## src/rtl/input_conditioner_pkg.sv

```systemverilog
// Shared definitions for the input conditioner: per-channel edge mode encodings.
package input_conditioner_pkg;

  typedef enum logic [1:0] {
    EDGE_NONE = 2'b00,
    EDGE_RISE = 2'b01,
    EDGE_FALL = 2'b10,
    EDGE_BOTH = 2'b11
  } edge_mode_e;

endpackage

```

## src/rtl/input_conditioner_if.sv

```systemverilog
// Channel bus of the input conditioner: raw inputs and controls in, conditioned outputs back.
interface input_conditioner_if #(
  parameter int unsigned CH = 4
);

  logic [CH-1:0]   async_in;
  logic [2*CH-1:0] edge_sel;
  logic [CH-1:0]   event_clr;
  logic [CH-1:0]   level_out;
  logic [CH-1:0]   rise_out;
  logic [CH-1:0]   fall_out;
  logic [CH-1:0]   edge_pulse;
  logic [CH-1:0]   event_flag;

  // Side that drives the pins and consumes the conditioned results.
  modport master (
    output async_in, edge_sel, event_clr,
    input  level_out, rise_out, fall_out, edge_pulse, event_flag
  );

  // Conditioner side.
  modport slave (
    input  async_in, edge_sel, event_clr,
    output level_out, rise_out, fall_out, edge_pulse, event_flag
  );

endinterface

```

## src/rtl/input_conditioner_ch.sv

```systemverilog
// One conditioner channel: synchroniser, debounce counter, edge pulses and sticky event flag.
module input_conditioner_ch
  import input_conditioner_pkg::*;
#(
  parameter int unsigned SYNC_STAGES = 2,
  parameter int unsigned DB_CYCLES   = 16,
  parameter logic        RESET_LEVEL = 1'b0
) (
  input  logic       clk,
  input  logic       rst_n,
  input  logic       async_in,
  input  logic [1:0] edge_sel,
  input  logic       event_clr,
  output logic       level_out,
  output logic       rise_out,
  output logic       fall_out,
  output logic       edge_pulse,
  output logic       event_flag
);

  localparam int unsigned CW = $clog2(DB_CYCLES + 1);

  logic [SYNC_STAGES-1:0] sync;
  logic [CW-1:0]          cnt;
  logic                   q;
  logic                   s;
  logic                   accept;
  logic                   pulse_set;
  logic                   rise_en;
  logic                   fall_en;
  edge_mode_e             mode;

  // Decode the synchronised level, acceptance and the mode-filtered edge condition.
  always_comb begin
    s         = sync[SYNC_STAGES-1];
    mode      = edge_mode_e'(edge_sel);
    rise_en   = (mode == EDGE_RISE) || (mode == EDGE_BOTH);
    fall_en   = (mode == EDGE_FALL) || (mode == EDGE_BOTH);
    accept    = (s != q) && (cnt == CW'(DB_CYCLES - 1));
    pulse_set = accept && ((s && rise_en) || (!s && fall_en));
  end

  // Synchronise, debounce and register the level, pulses and sticky flag.
  always_ff @(posedge clk or negedge rst_n) begin
    if (!rst_n) begin
      sync       <= {SYNC_STAGES{RESET_LEVEL}};
      q          <= RESET_LEVEL;
      cnt        <= '0;
      rise_out   <= 1'b0;
      fall_out   <= 1'b0;
      edge_pulse <= 1'b0;
      event_flag <= 1'b0;
    end else begin
      sync       <= {sync[SYNC_STAGES-2:0], async_in};
      rise_out   <= accept && s;
      fall_out   <= accept && !s;
      edge_pulse <= pulse_set;
      // set has priority over a simultaneous clear
      event_flag <= pulse_set || (event_flag && !event_clr);
      if (s == q) begin
        cnt <= '0;
      end else if (accept) begin
        q   <= s;
        cnt <= '0;
      end else begin
        cnt <= cnt + 1'b1;
      end
    end
  end

  assign level_out = q;

endmodule

```

## src/rtl/input_conditioner.sv

```systemverilog
// Multi-channel input conditioner top: replicates one channel per input bit and slices the bus.
module input_conditioner
  import input_conditioner_pkg::*;
#(
  parameter int unsigned CH          = 4,
  parameter int unsigned SYNC_STAGES = 2,
  parameter int unsigned DB_CYCLES   = 16,
  parameter logic        RESET_LEVEL = 1'b0
) (
  input logic               clk,
  input logic               rst_n,
  input_conditioner_if.slave bus
);

  logic [CH-1:0] level;
  logic [CH-1:0] rise;
  logic [CH-1:0] fall;
  logic [CH-1:0] pulse;
  logic [CH-1:0] flag;

  for (genvar i = 0; i < CH; i++) begin : g_ch
    input_conditioner_ch #(
      .SYNC_STAGES (SYNC_STAGES),
      .DB_CYCLES   (DB_CYCLES),
      .RESET_LEVEL (RESET_LEVEL)
    ) u_ch (
      .clk        (clk),
      .rst_n      (rst_n),
      .async_in   (bus.async_in[i]),
      .edge_sel   (bus.edge_sel[2*i+1:2*i]),
      .event_clr  (bus.event_clr[i]),
      .level_out  (level[i]),
      .rise_out   (rise[i]),
      .fall_out   (fall[i]),
      .edge_pulse (pulse[i]),
      .event_flag (flag[i])
    );
  end

  assign bus.level_out  = level;
  assign bus.rise_out   = rise;
  assign bus.fall_out   = fall;
  assign bus.edge_pulse = pulse;
  assign bus.event_flag = flag;

endmodule

```

## src/flat_wrapper.sv

```systemverilog
// flat-port wrapper written by rule: the top's interface ports become plain ports
module input_conditioner_flat import input_conditioner_pkg::*;
#(
  parameter int unsigned CH          = 4,
  parameter int unsigned SYNC_STAGES = 2,
  parameter int unsigned DB_CYCLES   = 16,
  parameter logic        RESET_LEVEL = 1'b0
)
  (clk, rst_n, bus_async_in, bus_edge_sel, bus_event_clr, bus_level_out, bus_rise_out, bus_fall_out, bus_edge_pulse, bus_event_flag);
  input_conditioner_if #(.CH(CH)) bus_i ();
  input logic clk;
  input logic rst_n;
  input wire logic [$bits(bus_i.async_in)-1:0] bus_async_in;
  input wire logic [$bits(bus_i.edge_sel)-1:0] bus_edge_sel;
  input wire logic [$bits(bus_i.event_clr)-1:0] bus_event_clr;
  output wire logic [$bits(bus_i.level_out)-1:0] bus_level_out;
  output wire logic [$bits(bus_i.rise_out)-1:0] bus_rise_out;
  output wire logic [$bits(bus_i.fall_out)-1:0] bus_fall_out;
  output wire logic [$bits(bus_i.edge_pulse)-1:0] bus_edge_pulse;
  output wire logic [$bits(bus_i.event_flag)-1:0] bus_event_flag;
  assign bus_i.async_in = bus_async_in;
  assign bus_i.edge_sel = bus_edge_sel;
  assign bus_i.event_clr = bus_event_clr;
  assign bus_level_out = bus_i.level_out;
  assign bus_rise_out = bus_i.rise_out;
  assign bus_fall_out = bus_i.fall_out;
  assign bus_edge_pulse = bus_i.edge_pulse;
  assign bus_event_flag = bus_i.event_flag;
  input_conditioner #(.CH(CH), .SYNC_STAGES(SYNC_STAGES), .DB_CYCLES(DB_CYCLES), .RESET_LEVEL(RESET_LEVEL)) u_core (.clk(clk), .rst_n(rst_n), .bus(bus_i));
endmodule
```

## config.mk

```make
export PLATFORM = asap7
export DESIGN_NAME = input_conditioner_flat
export DESIGN_NICKNAME = d
export VERILOG_FILES = /design/src/rtl/input_conditioner_pkg.sv /design/src/rtl/input_conditioner_if.sv /design/src/rtl/input_conditioner_ch.sv /design/src/rtl/input_conditioner.sv /design/src/flat_wrapper.sv
export SDC_FILE = /design/constraint.sdc
export NUM_CORES = 1
export LEC_CHECK = 0
export BUFFER_PORTS_ARGS = -buffer_cell BUFx2_ASAP7_75t_R
export CORE_UTILIZATION = 40
export CORNER = TC
export CTS_CLUSTER_SIZE = 8
export DETAILED_ROUTE_END_ITERATION = 6
export SLEW_MARGIN = 0
export SYNTH_ARGS = -nofsm -noshare
export SYNTH_HDL_FRONTEND = slang
export SYNTH_HIERARCHICAL = 1
export SYNTH_MINIMUM_KEEP_SIZE = 0
export SYNTH_SLANG_ARGS = --single-unit
```

## constraint.sdc

```tcl
# times in ps, capacitances in fF
create_clock -name clk -period 170 [get_ports clk]
set_input_delay 8.5 -clock clk [delete_from_list [all_inputs] [get_ports clk]]
set_output_delay 8.5 -clock clk [all_outputs]
set_load 1 [all_outputs]
```

# Word level (Yosys, flattened, before mapping)
# Index checks and enable logic that the tools add are counted.
# W data, S select, Z words.
# word_totals
register_bits	48
input_bits	18
out_inout_bits	20
wordCells	124
# op_classes
addsub	4
eq_ne	24
n_mux	8
bitwise_logic	4
reduce_logical	56
# op_table
op	count
$mux W5	8
$logic_and A1 B1 Y1	28
$add A5 B1 Y5 const B	4
$eq A5 B4 Y1 const B	4
$eq A2 B2 Y1 const B	8
$logic_or A1 B1 Y1	16
$eq A2 B1 Y1 const B	4
$logic_not A1 Y1	8
$reduce_and A2 Y1	4
$eq A1 B1 Y1	4
$ne A1 B1 Y1	4
$not A1 Y1	4

# Depth between registers and ports, before layout
# Gate-level depths: netlist of run 1.
# logic_depth
ltp_word	6
ltp_mapped	3
mapped_depth_nobuf	3

# Cells and area by module
# The synthesis of run 1 kept the hierarchy.
# modules_own_cells
mod	instances	cells_each	area_per_inst_um2	seq_area_each_um2
input_conditioner_ch	4	42	7.100	4.549

# Worst setup path after synthesis of run 1
# No wires, ideal clock.
# synth_path
kind	reg2reg
start	reg u_core.g_ch[0].u_ch.cnt[0]
end	reg u_core.g_ch[0].u_ch.event_flag
setup_ps	20.8
arrival_ps	172.3
required_ps	149.2
slack_ps	-23.1
path_stages_with_launch	4
n_path_buf	0
synth_period_minus_slack_ps	193.1
cell_sequence	DFFASRHQNx1 > OR4x2 > NOR2x2 > AO32x2
# synth_between
elab_chain_len	4
# synth_lines
item	line	text
start, declared	input_conditioner_ch.sv:24	logic [CW-1:0] cnt;
start signal, assigned	input_conditioner_ch.sv:66	cnt <= cnt + 1'b1;
$eq A5 B4 Y1	input_conditioner_ch.sv:39	accept = (s != q) && (cnt == CW'(DB_CYCLES - 1));
$logic_and A1 B1 Y1	input_conditioner_ch.sv:39	
$logic_and A1 B1 Y1	input_conditioner_ch.sv:40	pulse_set = accept && ((s && rise_en) || (!s && fall_en));
$logic_or A1 B1 Y1	input_conditioner_ch.sv:59	event_flag <= pulse_set || (event_flag && !event_clr);
end signal, assigned	input_conditioner_ch.sv:59	
end, declared	input_conditioner_ch.sv:18	output logic event_flag
# No other way between the ends.
# A chain may end at the register's enable or synchronous reset.

# Worst setup path after layout of run 1
# layout_path
start	reg u_core.g_ch[0].u_ch.cnt[1]
end	reg u_core.g_ch[0].u_ch.q
# layout_between
elab_chain_len	3
# layout_lines
item	line	text
$eq A5 B4 Y1	input_conditioner_ch.sv:39	
$logic_and A1 B1 Y1	input_conditioner_ch.sv:39	
$reduce_and A2 Y1 (no source line)	--	
end signal, assigned	input_conditioner_ch.sv:63	q <= s;
end, declared	input_conditioner_ch.sv:25	logic q;
# No other way between the ends.

==> results.tsv, run 1 <==
metric	value	unit
finalInstanceArea	43.1	um^2
fp-row-count	30	
synth_cell_types	15	
finalCritPeriodShare	114	%
cp-end-kind	register	
seq_area_frac_synth	64.1	%
clockRootBuffer	BUFx2	
grtUsagem2	12.0	%
syn_area	28.4	um^2
viasPerCell	5.12	
drc_errors	0	
period_needed	195	ps
diodes	0	
clk_latency	57	ps
netlist_instances	168	
cp.depth	4	
p_leak	34.7	nW
synth_top_area_cell	DFFASRHQNx1	
fmax	5.14	GHz
synth-async-reset-ratio	100	%
drv_slew	0	
wl_per_cell	1.26	um
cts_sinks	48	
placed_area	36.3	um^2
grt-ovfl-total	0	
synth_top_area_share	64.1	%
initial_core_util	41.9	%
status	finished with violations	
ys.flop_type	DFFASRHQNx1	
dp_slack	-29.6	ps
yosys_warnings	37	
worst_slew_margin_rel	77.1	%
setup_viol	42	
hold_depth	4	
synth-seq-cells	48	
final_cells	403	
grt_pass1_wl	849	um
io_buffers	37	
use_m3	12.8	%
busiest_layer	M3	
via_count	2063	
worstPathRequired	227	ps
core-area	67.8	um^2
grt_start_max_net_pins	33	
critical_path.max_stage_delay	70	ps
r2r_setup_slack	-25	ps
die-area	109	um^2
grt_usage	5.98	%
maxCapViolations	0	
cts_buffers	5	
ff2ff_path_depth	4	
tightest_slew	73.3	ps
tns	-498	ps
drive_gt1_share	53.4	%
ant_nets	0	
path_delay_family	simple AND/OR/NAND/NOR gates	
cpMaxStageDelayCell	DFFASRHQNx1	
crit_arrival	252	ps
nNetsFinal	360	
worstPathCellList	OR4x2 -> BUFx3 -> OR3x1 -> OA21x2	
hp-class	input port to register	
criticalPathCategory	register to register	
final_util	63.6	%
worstHoldStart	bus_edge_sel[4]	
rsz0062_at_grt	yes	
violations	setup timing	
vdd_ir_drop_max	0.00353	V
area_growth	51.8	%
clock_skew	6.41	ps
whs_endpoint	u_core/g_ch[2].u_ch/edge_pulse	
drt_iter0_markers	32	
fp.dieW	10.4	um
total_power	518	uW
powerDensity	12000	nW/um^2
hold_violations	0	
tritoncts	built	
crit_fanout	3	
avgSynthCellArea	0.169	um^2
totalWireLength	509	um
setup.worst_path.start_class	register	
place_congestion	0.543	
cp_num_buf_inv	1	
clockBufferDepth	2	
hold_slack	2.39	ps
htreeDepth	2	
grt_pass1_vias	2017	
dp.cells	325	
ios	38	
die_h	10.4	um
use_m4	2.11	%
hpwl	325	um
ys_top_cells_by_area	DFFASRHQNx1, INVx1, XOR2x2, AND3x2, AND2x2	
clk_pin_slew	44	ps
worst_slack	-24.6	ps
worst_r2r_endpoint	u_core/g_ch[0].u_ch/level_out	
firstDrtPassIters	2	
timing.rr.start	u_core/g_ch[0].u_ch/cnt[1]	
==> power breakdown <==
group / switching (mW) / internal [mW] / leakage, nW
clock: 0.105 / 0.0989 / 1.19
combinational: 0.0405 / 0.0532 / 26.2
sequential: 0.00636 / 0.214 / 7.24
==> worst max-delay path by stage <==
stage	slack (ps)	start	to
after floorplan	-23	u_core/g_ch[0].u_ch/cnt[0]	u_core/g_ch[0].u_ch/event_flag
after global placement	-28	u_core/g_ch[3].u_ch/cnt[0]	u_core/g_ch[3].u_ch/event_flag
after detailed placement	-30	u_core/g_ch[0].u_ch/cnt[0]	u_core/g_ch[0].u_ch/fall_out
after CTS	-19	u_core/g_ch[0].u_ch/cnt[3]	u_core/g_ch[0].u_ch/fall_out
after global routing	-27	u_core/g_ch[0].u_ch/cnt[3]	u_core/g_ch[0].u_ch/edge_pulse
final	-25	u_core/g_ch[0].u_ch/cnt[1]	u_core/g_ch[0].u_ch/level_out
==> final cells by class <==
cell class,count,area [um^2]
tap,60,1.75
tie,48,2.10
timing repair buffer,123,10.0
clock buffer,8,0.948
sequential,48,18.2
fill,370,24.7
inverter,36,1.63
multi-input combinational,80,8.46
==> synthesized netlist by cell type (8+ instances only) <==
cell,n
INVx1,36
AND2x2,12
AND3x1,12
XOR2x2,8
OR3x1,8
AND3x2,12
DFFASRHQNx1,48
==> placed cells by master, fill, tap and decap left out <==
master | Yosys | routed
AO32x2 | 4 | 4
INVx1 | 36 | 32
BUFx10 | 0 | 3
BUFx3 | 0 | 45
NOR2x2 | 4 | 4
INVx2 | 0 | 4
OAI21x1 | 4 | 4
TIEHIx1 | 4 | 48
BUFx8 | 0 | 1
NAND2x1 | 4 | 4
AND3x2 | 12 | 12
AND3x1 | 12 | 12
XOR2x2 | 8 | 8
OR4x2 | 4 | 4
BUFx6f | 0 | 4
BUFx2 | 0 | 78
AND2x2 | 12 | 12
OR3x1 | 8 | 8
AO21x1 | 4 | 4
DFFASRHQNx1 | 48 | 48
OA21x2 | 4 | 4
==> kinds of logic after synthesis <==
logic type             synth area share (%)
buffers and inverters                  5.54
XOR/XNOR                               4.52
other                                 0.616
flip-flops                             64.1
AND/OR/NAND/NOR                        19.1
AO/OA/AOI/OAI                          6.16
==> per-layer routing <==
metal  vias up  wire length, um
M7           -                0
M6           0                0
M5           0               19
M4          20               36
M3          91              260
M2        1125              194
M1         827                -
==> timing repair <==
| action | CTS | global route |
|---|---|---|
| setup buffers | 18 | 9 |
| endpoints found under the hold margin | 28 | 3 |
| pin swaps | 22 | 8 |
| gates resized for setup | 9 | 3 |
| cloned | 0 | 0 |
| hold buffers | 40 | 3 |
| endpoints found under the setup margin | 35 | 47 |
==> worst reg2reg max path, stage by stage, from the launching register on <==
cell and delay [ps]:
DFFASRHQNx1 70, OR4x2 57, BUFx3 25, OR3x1 26, OA21x2 18
==> registers in the layout, summed over array words and instances, names as in the netlist <==
| signal | cells |
|---|---|
| u_core/g_ch.u_ch/cnt | 20 |
| u_core/g_ch.u_ch/sync | 8 |
| u_core/g_ch.u_ch/edge_pulse | 4 |
| u_core/g_ch.u_ch/event_flag | 4 |
| u_core/g_ch.u_ch/fall_out | 4 |
| u_core/g_ch.u_ch/level_out | 4 |
| u_core/g_ch.u_ch/rise_out | 4 |
Note: power is estimated with default switching activity, not from simulation.
==> run 2, diff against run 1 <==
CORE_ASPECT_RATIO = 1.1   (was not set)
HOLD_SLACK_MARGIN = 15.0   (was not set)
==> run 2 against run 1 <==
The flow still finishes with violations (setup timing). Non-clock buffer count is 9 higher. Setup slack better by 5.4 ps. Final cell count is 3.0% higher. Critical endpoint is now u_core/g_ch[1].u_ch/rise_out. Critical path depth is 1 lower. Largest power group unchanged. Register-to-register slack better by 5 ps. Largest cell class unchanged. Highest routed layer unchanged.
==> results.tsv, run 2 (synthesis results as in run 1) <==
metric	value	unit
mostFrequentLayoutCells	BUFx2, DFFASRHQNx1, TIEHIx1, BUFx3, INVx1	
final_cells	415	
vdd_ir_drop_max	0.00305	V
setup.worst_path.start_class	register	
cp-end-kind	register	
totalWireLength	477	um
grt-ovfl-total	0	
hp-class	input port to register	
status	finished with violations	
worst_slack	-19.2	ps
grt_start_max_net_pins	49	
hpwl	314	um
tightest_slew	200	ps
cts_buffers	5	
viasPerCell	4.87	
clk_pin_slew	38	ps
wl_per_cell	1.15	um
crit_fanout	5	
powerDensity	11100	nW/um^2
p_int	341	uW
finalCritPeriodShare	111	%
firstDrtPassIters	2	
largest_register_ffs	20	
seqPwrFrac	45.5	%
clock_skew	5.14	ps
clockBufferDepth	2	
nNetsFinal	369	
grt_pass1_vias	1967	
core-area	69.1	um^2
mostFrequentLayoutCell	BUFx2	
tritoncts	built	
p_leak	34.7	nW
fp.dieW	10.0	um
clock_power_share	34.3	%
clk_latency	55	ps
drv_slew	0	
initial_core_util	41.1	%
drive_gt1_share	54.1	%
ios	38	
clockRootBuffer	BUFx2	
n_fill_cell	354	
timing.rr.start	u_core/g_ch[1].u_ch/cnt[1]	
diodes	0	
maxCapViolations	0	
reg.largest.list	u_core/g_ch.u_ch/cnt x20, u_core/g_ch.u_ch/sync x8	
p_comb_share	20.2	%
ant_nets	0	
fmax	5.29	GHz
io_buffers	37	
grt_pass1_wl	797	um
dp.cells	333	
die-area	109	um^2
via_count	2023	
drt_iter0_markers	9	
critPathLaunch	u_core/g_ch[1].u_ch/cnt[1]	
criticalPathCategory	register to register	
total_power	484	uW
area_growth	53.5	%
worst_slew_margin_rel	37.6	%
rsz0062_at_grt	yes	
switching_share	29.7	%
hold_violations	0	
die_h	10.8	um
cts_sinks	48	
grt_usage	5.57	%
drc_errors	0	
violations	setup timing	
crit_arrival	227	ps
tns	-435	ps
worstPathRequired	208	ps
place_congestion	0.516	
top_register	u_core/g_ch.u_ch/cnt	
worstHoldStart	bus_edge_sel[5]	
setup_viol	41	
p_sw	144	uW
htreeDepth	2	
dp_slack	-15.1	ps
fp-row-count	32	
period_needed	189	ps
-- run 2: worst paths after layout --
kind	to	slack [ps]	depth (start not counted)
max	u_core/g_ch[1].u_ch/rise_out	-19	3
min reg2reg	u_core/g_ch[1].u_ch/sync[1]	44	1
min in group asynchronous	u_core/g_ch[0].u_ch/sync[1]	48	5
max reg2reg	u_core/g_ch[1].u_ch/rise_out	-19	3
max in group asynchronous	u_core/g_ch[3].u_ch/fall_out	80	5
min	u_core/g_ch[2].u_ch/edge_pulse	17	5
-- run 2: layout make-up --
cell class              instances  area [um^2]  area share (%)
multi-input cells              80         8.46            19.4
inverters                      36         1.63            3.75
repair buffers                132         10.6            24.4
clock buffers                   7        0.714            1.64
well taps                      64         1.87            4.28
tie cells                      48         2.10            4.82
flip-flops and latches         48         18.2            41.7
-- run 2: routing by layer --
| layer | track usage, % | routed length, um |
|---|---|---|
| M2 | 10.6 | 174 |
| M3 | 11.6 | 244 |
| M4 | 2.79 | 38 |
| M5 | 2.38 | 19 |
| M6 | 0 | 0 |
| M7 | 0 | 0 |
-- run 2: metrics by stage --
stage / cell area (um^2) / utilization, % / hold slack [ps]
final: 43.6 / 63.1 / 17.3
after global routing: 43.6 / 63.1 / 15.2
after CTS: 42.3 / 61.2 / 15.3
after detailed placement: 36.7 / 53.1 / 14.0
after global placement: 36.7 / 53.1 / 13.9
after floorplan: 30.3 / - / -12.7
-- run 2: worst max-delay path, stage by stage, from the launching register on --
cell         delay, ps
DFFASRHQNx1         70
OR4x2               54
NOR2x2              19
AND3x2              30
-- run 2: power by group through the flow --
stage               logic [mW]  clock network [mW]  registers (mW)
floorplan               0.0336                   0           0.232
detailed placement      0.0648                   0           0.228
finish                  0.0979               0.166           0.220
CTS                     0.0900               0.170           0.220
global route             0.103               0.179           0.221
global placement        0.0643                   0           0.228
-- run 2: repair_timing --
item	CTS	global route
hold buffers	47	3
setup buffers	14	11
pin swaps	22	12
endpoints found under the hold margin	60	2
gates resized for setup	11	3
endpoints found under the setup margin	32	44
==> run 3, diff against run 2 <==
GPL_TIMING_DRIVEN = 0   (was not set)
==> run 3 against run 2 <==
The run still ends with setup timing unresolved. Combinational power shrank 1%. Cell area shrank 1.7%. Wire length rose by 0.63%. Critical endpoint is now u_core/g_ch[0].u_ch/fall_out.
==> results.tsv, run 3 (synthesis results as in run 1) <==
metric	value	unit
finalCritPeriodShare	114	%
cp-end-kind	register	
mostFrequentLayoutCell	BUFx2	
drv_slew	0	
p_leak	33.0	nW
tns	-525	ps
status	finished with violations	
io_buffers	37	
htreeDepth	2	
nNetsFinal	358	
powerDensity	12100	nW/um^2
die-area	109	um^2
fmax	5.14	GHz
hold_depth	6	
clk_pin_slew	42	ps
core-area	69.1	um^2
ant_nets	0	
cts_buffers	5	
ff2ff_path_depth	3	
ios	38	
critical_path.max_stage_delay	74	ps
violations	setup timing	
worst_slew_margin_rel	36.7	%
cpMaxStageDelayCell	DFFASRHQNx1	
rsz0062_at_grt	yes	
grt_start_max_net_pins	49	
period_needed	195	ps
crit_fanout	5	
clockRootBuffer	BUFx2	
dp_slack	-31.5	ps
grt_pass1_vias	1961	
drive_gt1_share	52.2	%
drt-m2-wl	175	um
whs_endpoint	u_core/g_ch[1].u_ch/event_flag	
drc_errors	0	
wl_m4	40	um
clk_latency	56	ps
worstPathRequired	209	ps
die_h	10.8	um
clockBufferDepth	2	
crit_arrival	233	ps
timing.rr.start	u_core/g_ch[0].u_ch/cnt[2]	
setup.worst_path.start_class	register	
viasPerCell	5.13	
wl_m3	247	um
drt_iter0_markers	38	
worst_slack	-24.5	ps
via_count	2077	
initial_core_util	41.1	%
tightest_slew	203	ps
fp.dieW	10.0	um
grt_pass1_wl	809	um
reg.largest.list	u_core/g_ch.u_ch/cnt x20, u_core/g_ch.u_ch/sync x8	
worst_r2r_endpoint	u_core/g_ch[0].u_ch/fall_out	
clock_skew	5.95	ps
hp-class	input port to register	
hpwl	288	um
largest_register_ffs	20	
setup_viol	40	
place_congestion	0.530	
wl_per_cell	1.19	um
diodes	0	
worstPathCellList	OR4x2 -> NOR2x2 -> AND3x2	
tritoncts	built	
grt_usage	5.63	%
fp-row-count	32	
area_growth	50.9	%
n_fill_cell	389	
vdd_ir_drop_max	0.00378	V
grt-ovfl-total	0	
mostFrequentLayoutCells	BUFx2, DFFASRHQNx1, TIEHIx1, INVx1, BUFx3	
top_register	u_core/g_ch.u_ch/cnt	
r2r_setup_slack	-25	ps
maxCapViolations	0	
cts_sinks	48	
totalWireLength	480	um
worstHoldStart	bus_event_clr[1]	
criticalPathCategory	register to register	
firstDrtPassIters	3	
hold_violations	0	
[run 3: final cells by class]
class / instances / area (um^2) / share of cell area [%]
sequential: 48 / 18.2 / 42.4
clock buffer: 8 / 0.948 / 2.21
tap: 64 / 1.87 / 4.35
inverter: 36 / 1.59 / 3.71
tie: 48 / 2.10 / 4.90
timing repair buffer: 121 / 9.71 / 22.7
multi-input combinational: 80 / 8.46 / 19.7
[run 3: critical path: cells and delay by family (launching register included)]
family	cells	cell delay (ps)
AND/OR/NAND/NOR	3	102
flip-flops	1	74
[run 3: worst max-delay path by stage]
stage | from | end | slack, ps
2_1_floorplan | u_core/g_ch[0].u_ch/cnt[0] | u_core/g_ch[0].u_ch/event_flag | -23
3_3_place_gp | u_core/g_ch[1].u_ch/cnt[0] | u_core/g_ch[1].u_ch/event_flag | -30
3_5_place_dp | u_core/g_ch[1].u_ch/cnt[0] | u_core/g_ch[1].u_ch/fall_out | -32
4_1_cts | u_core/g_ch[0].u_ch/cnt[2] | u_core/g_ch[0].u_ch/fall_out | -31
5_1_grt | u_core/g_ch[1].u_ch/cnt[2] | u_core/g_ch[1].u_ch/fall_out | -27
6_report | u_core/g_ch[0].u_ch/cnt[2] | u_core/g_ch[0].u_ch/fall_out | -25
[run 3: power by group]
part | internal [mW] | switching, mW | total, mW
Clock | 0.0989 | 0.102 | 0.201
Sequential | 0.214 | 0.00664 | 0.221
Combinational | 0.0558 | 0.0408 | 0.0967
[run 3: layer usage]
metal | global-route usage (%) | vias up | part of all wire (%)
M1 | - | 823 | -
M2 | 11.3 | 1148 | 36
M3 | 11.6 | 85 | 51
M4 | 2.56 | 21 | 8.3
M5 | 2.12 | 0 | 3.5
M6 | 0 | 0 | 0
M7 | 0 | - | 0
[run 3: what timing repair did]
action | 4_1_cts | 5_1_grt
gates resized for setup | 5 | 4
setup buffers | 25 | 6
hold buffers | 50 | 3
hold endpoints to repair | 60 | 3
endpoints found under the setup margin | 33 | 44
pin swaps | 17 | 14
[run 3: metrics by stage]
stage / hold slack, ps / instance area (um^2) / std cells / utilization (%) / total power [mW]
final: 18.9 / 42.9 / 405 / 62.1 / 0.518
after CTS: 15.1 / 42.0 / 396 / 60.9 / 0.518
after global placement: 13.9 / 34.9 / 313 / 50.5 / 0.282
after detailed placement: 14.0 / 34.9 / 313 / 50.5 / 0.282
after global routing: 15.9 / 42.9 / 405 / 62.1 / 0.535
after floorplan: -12.7 / 30.3 / 212 / - / 0.266
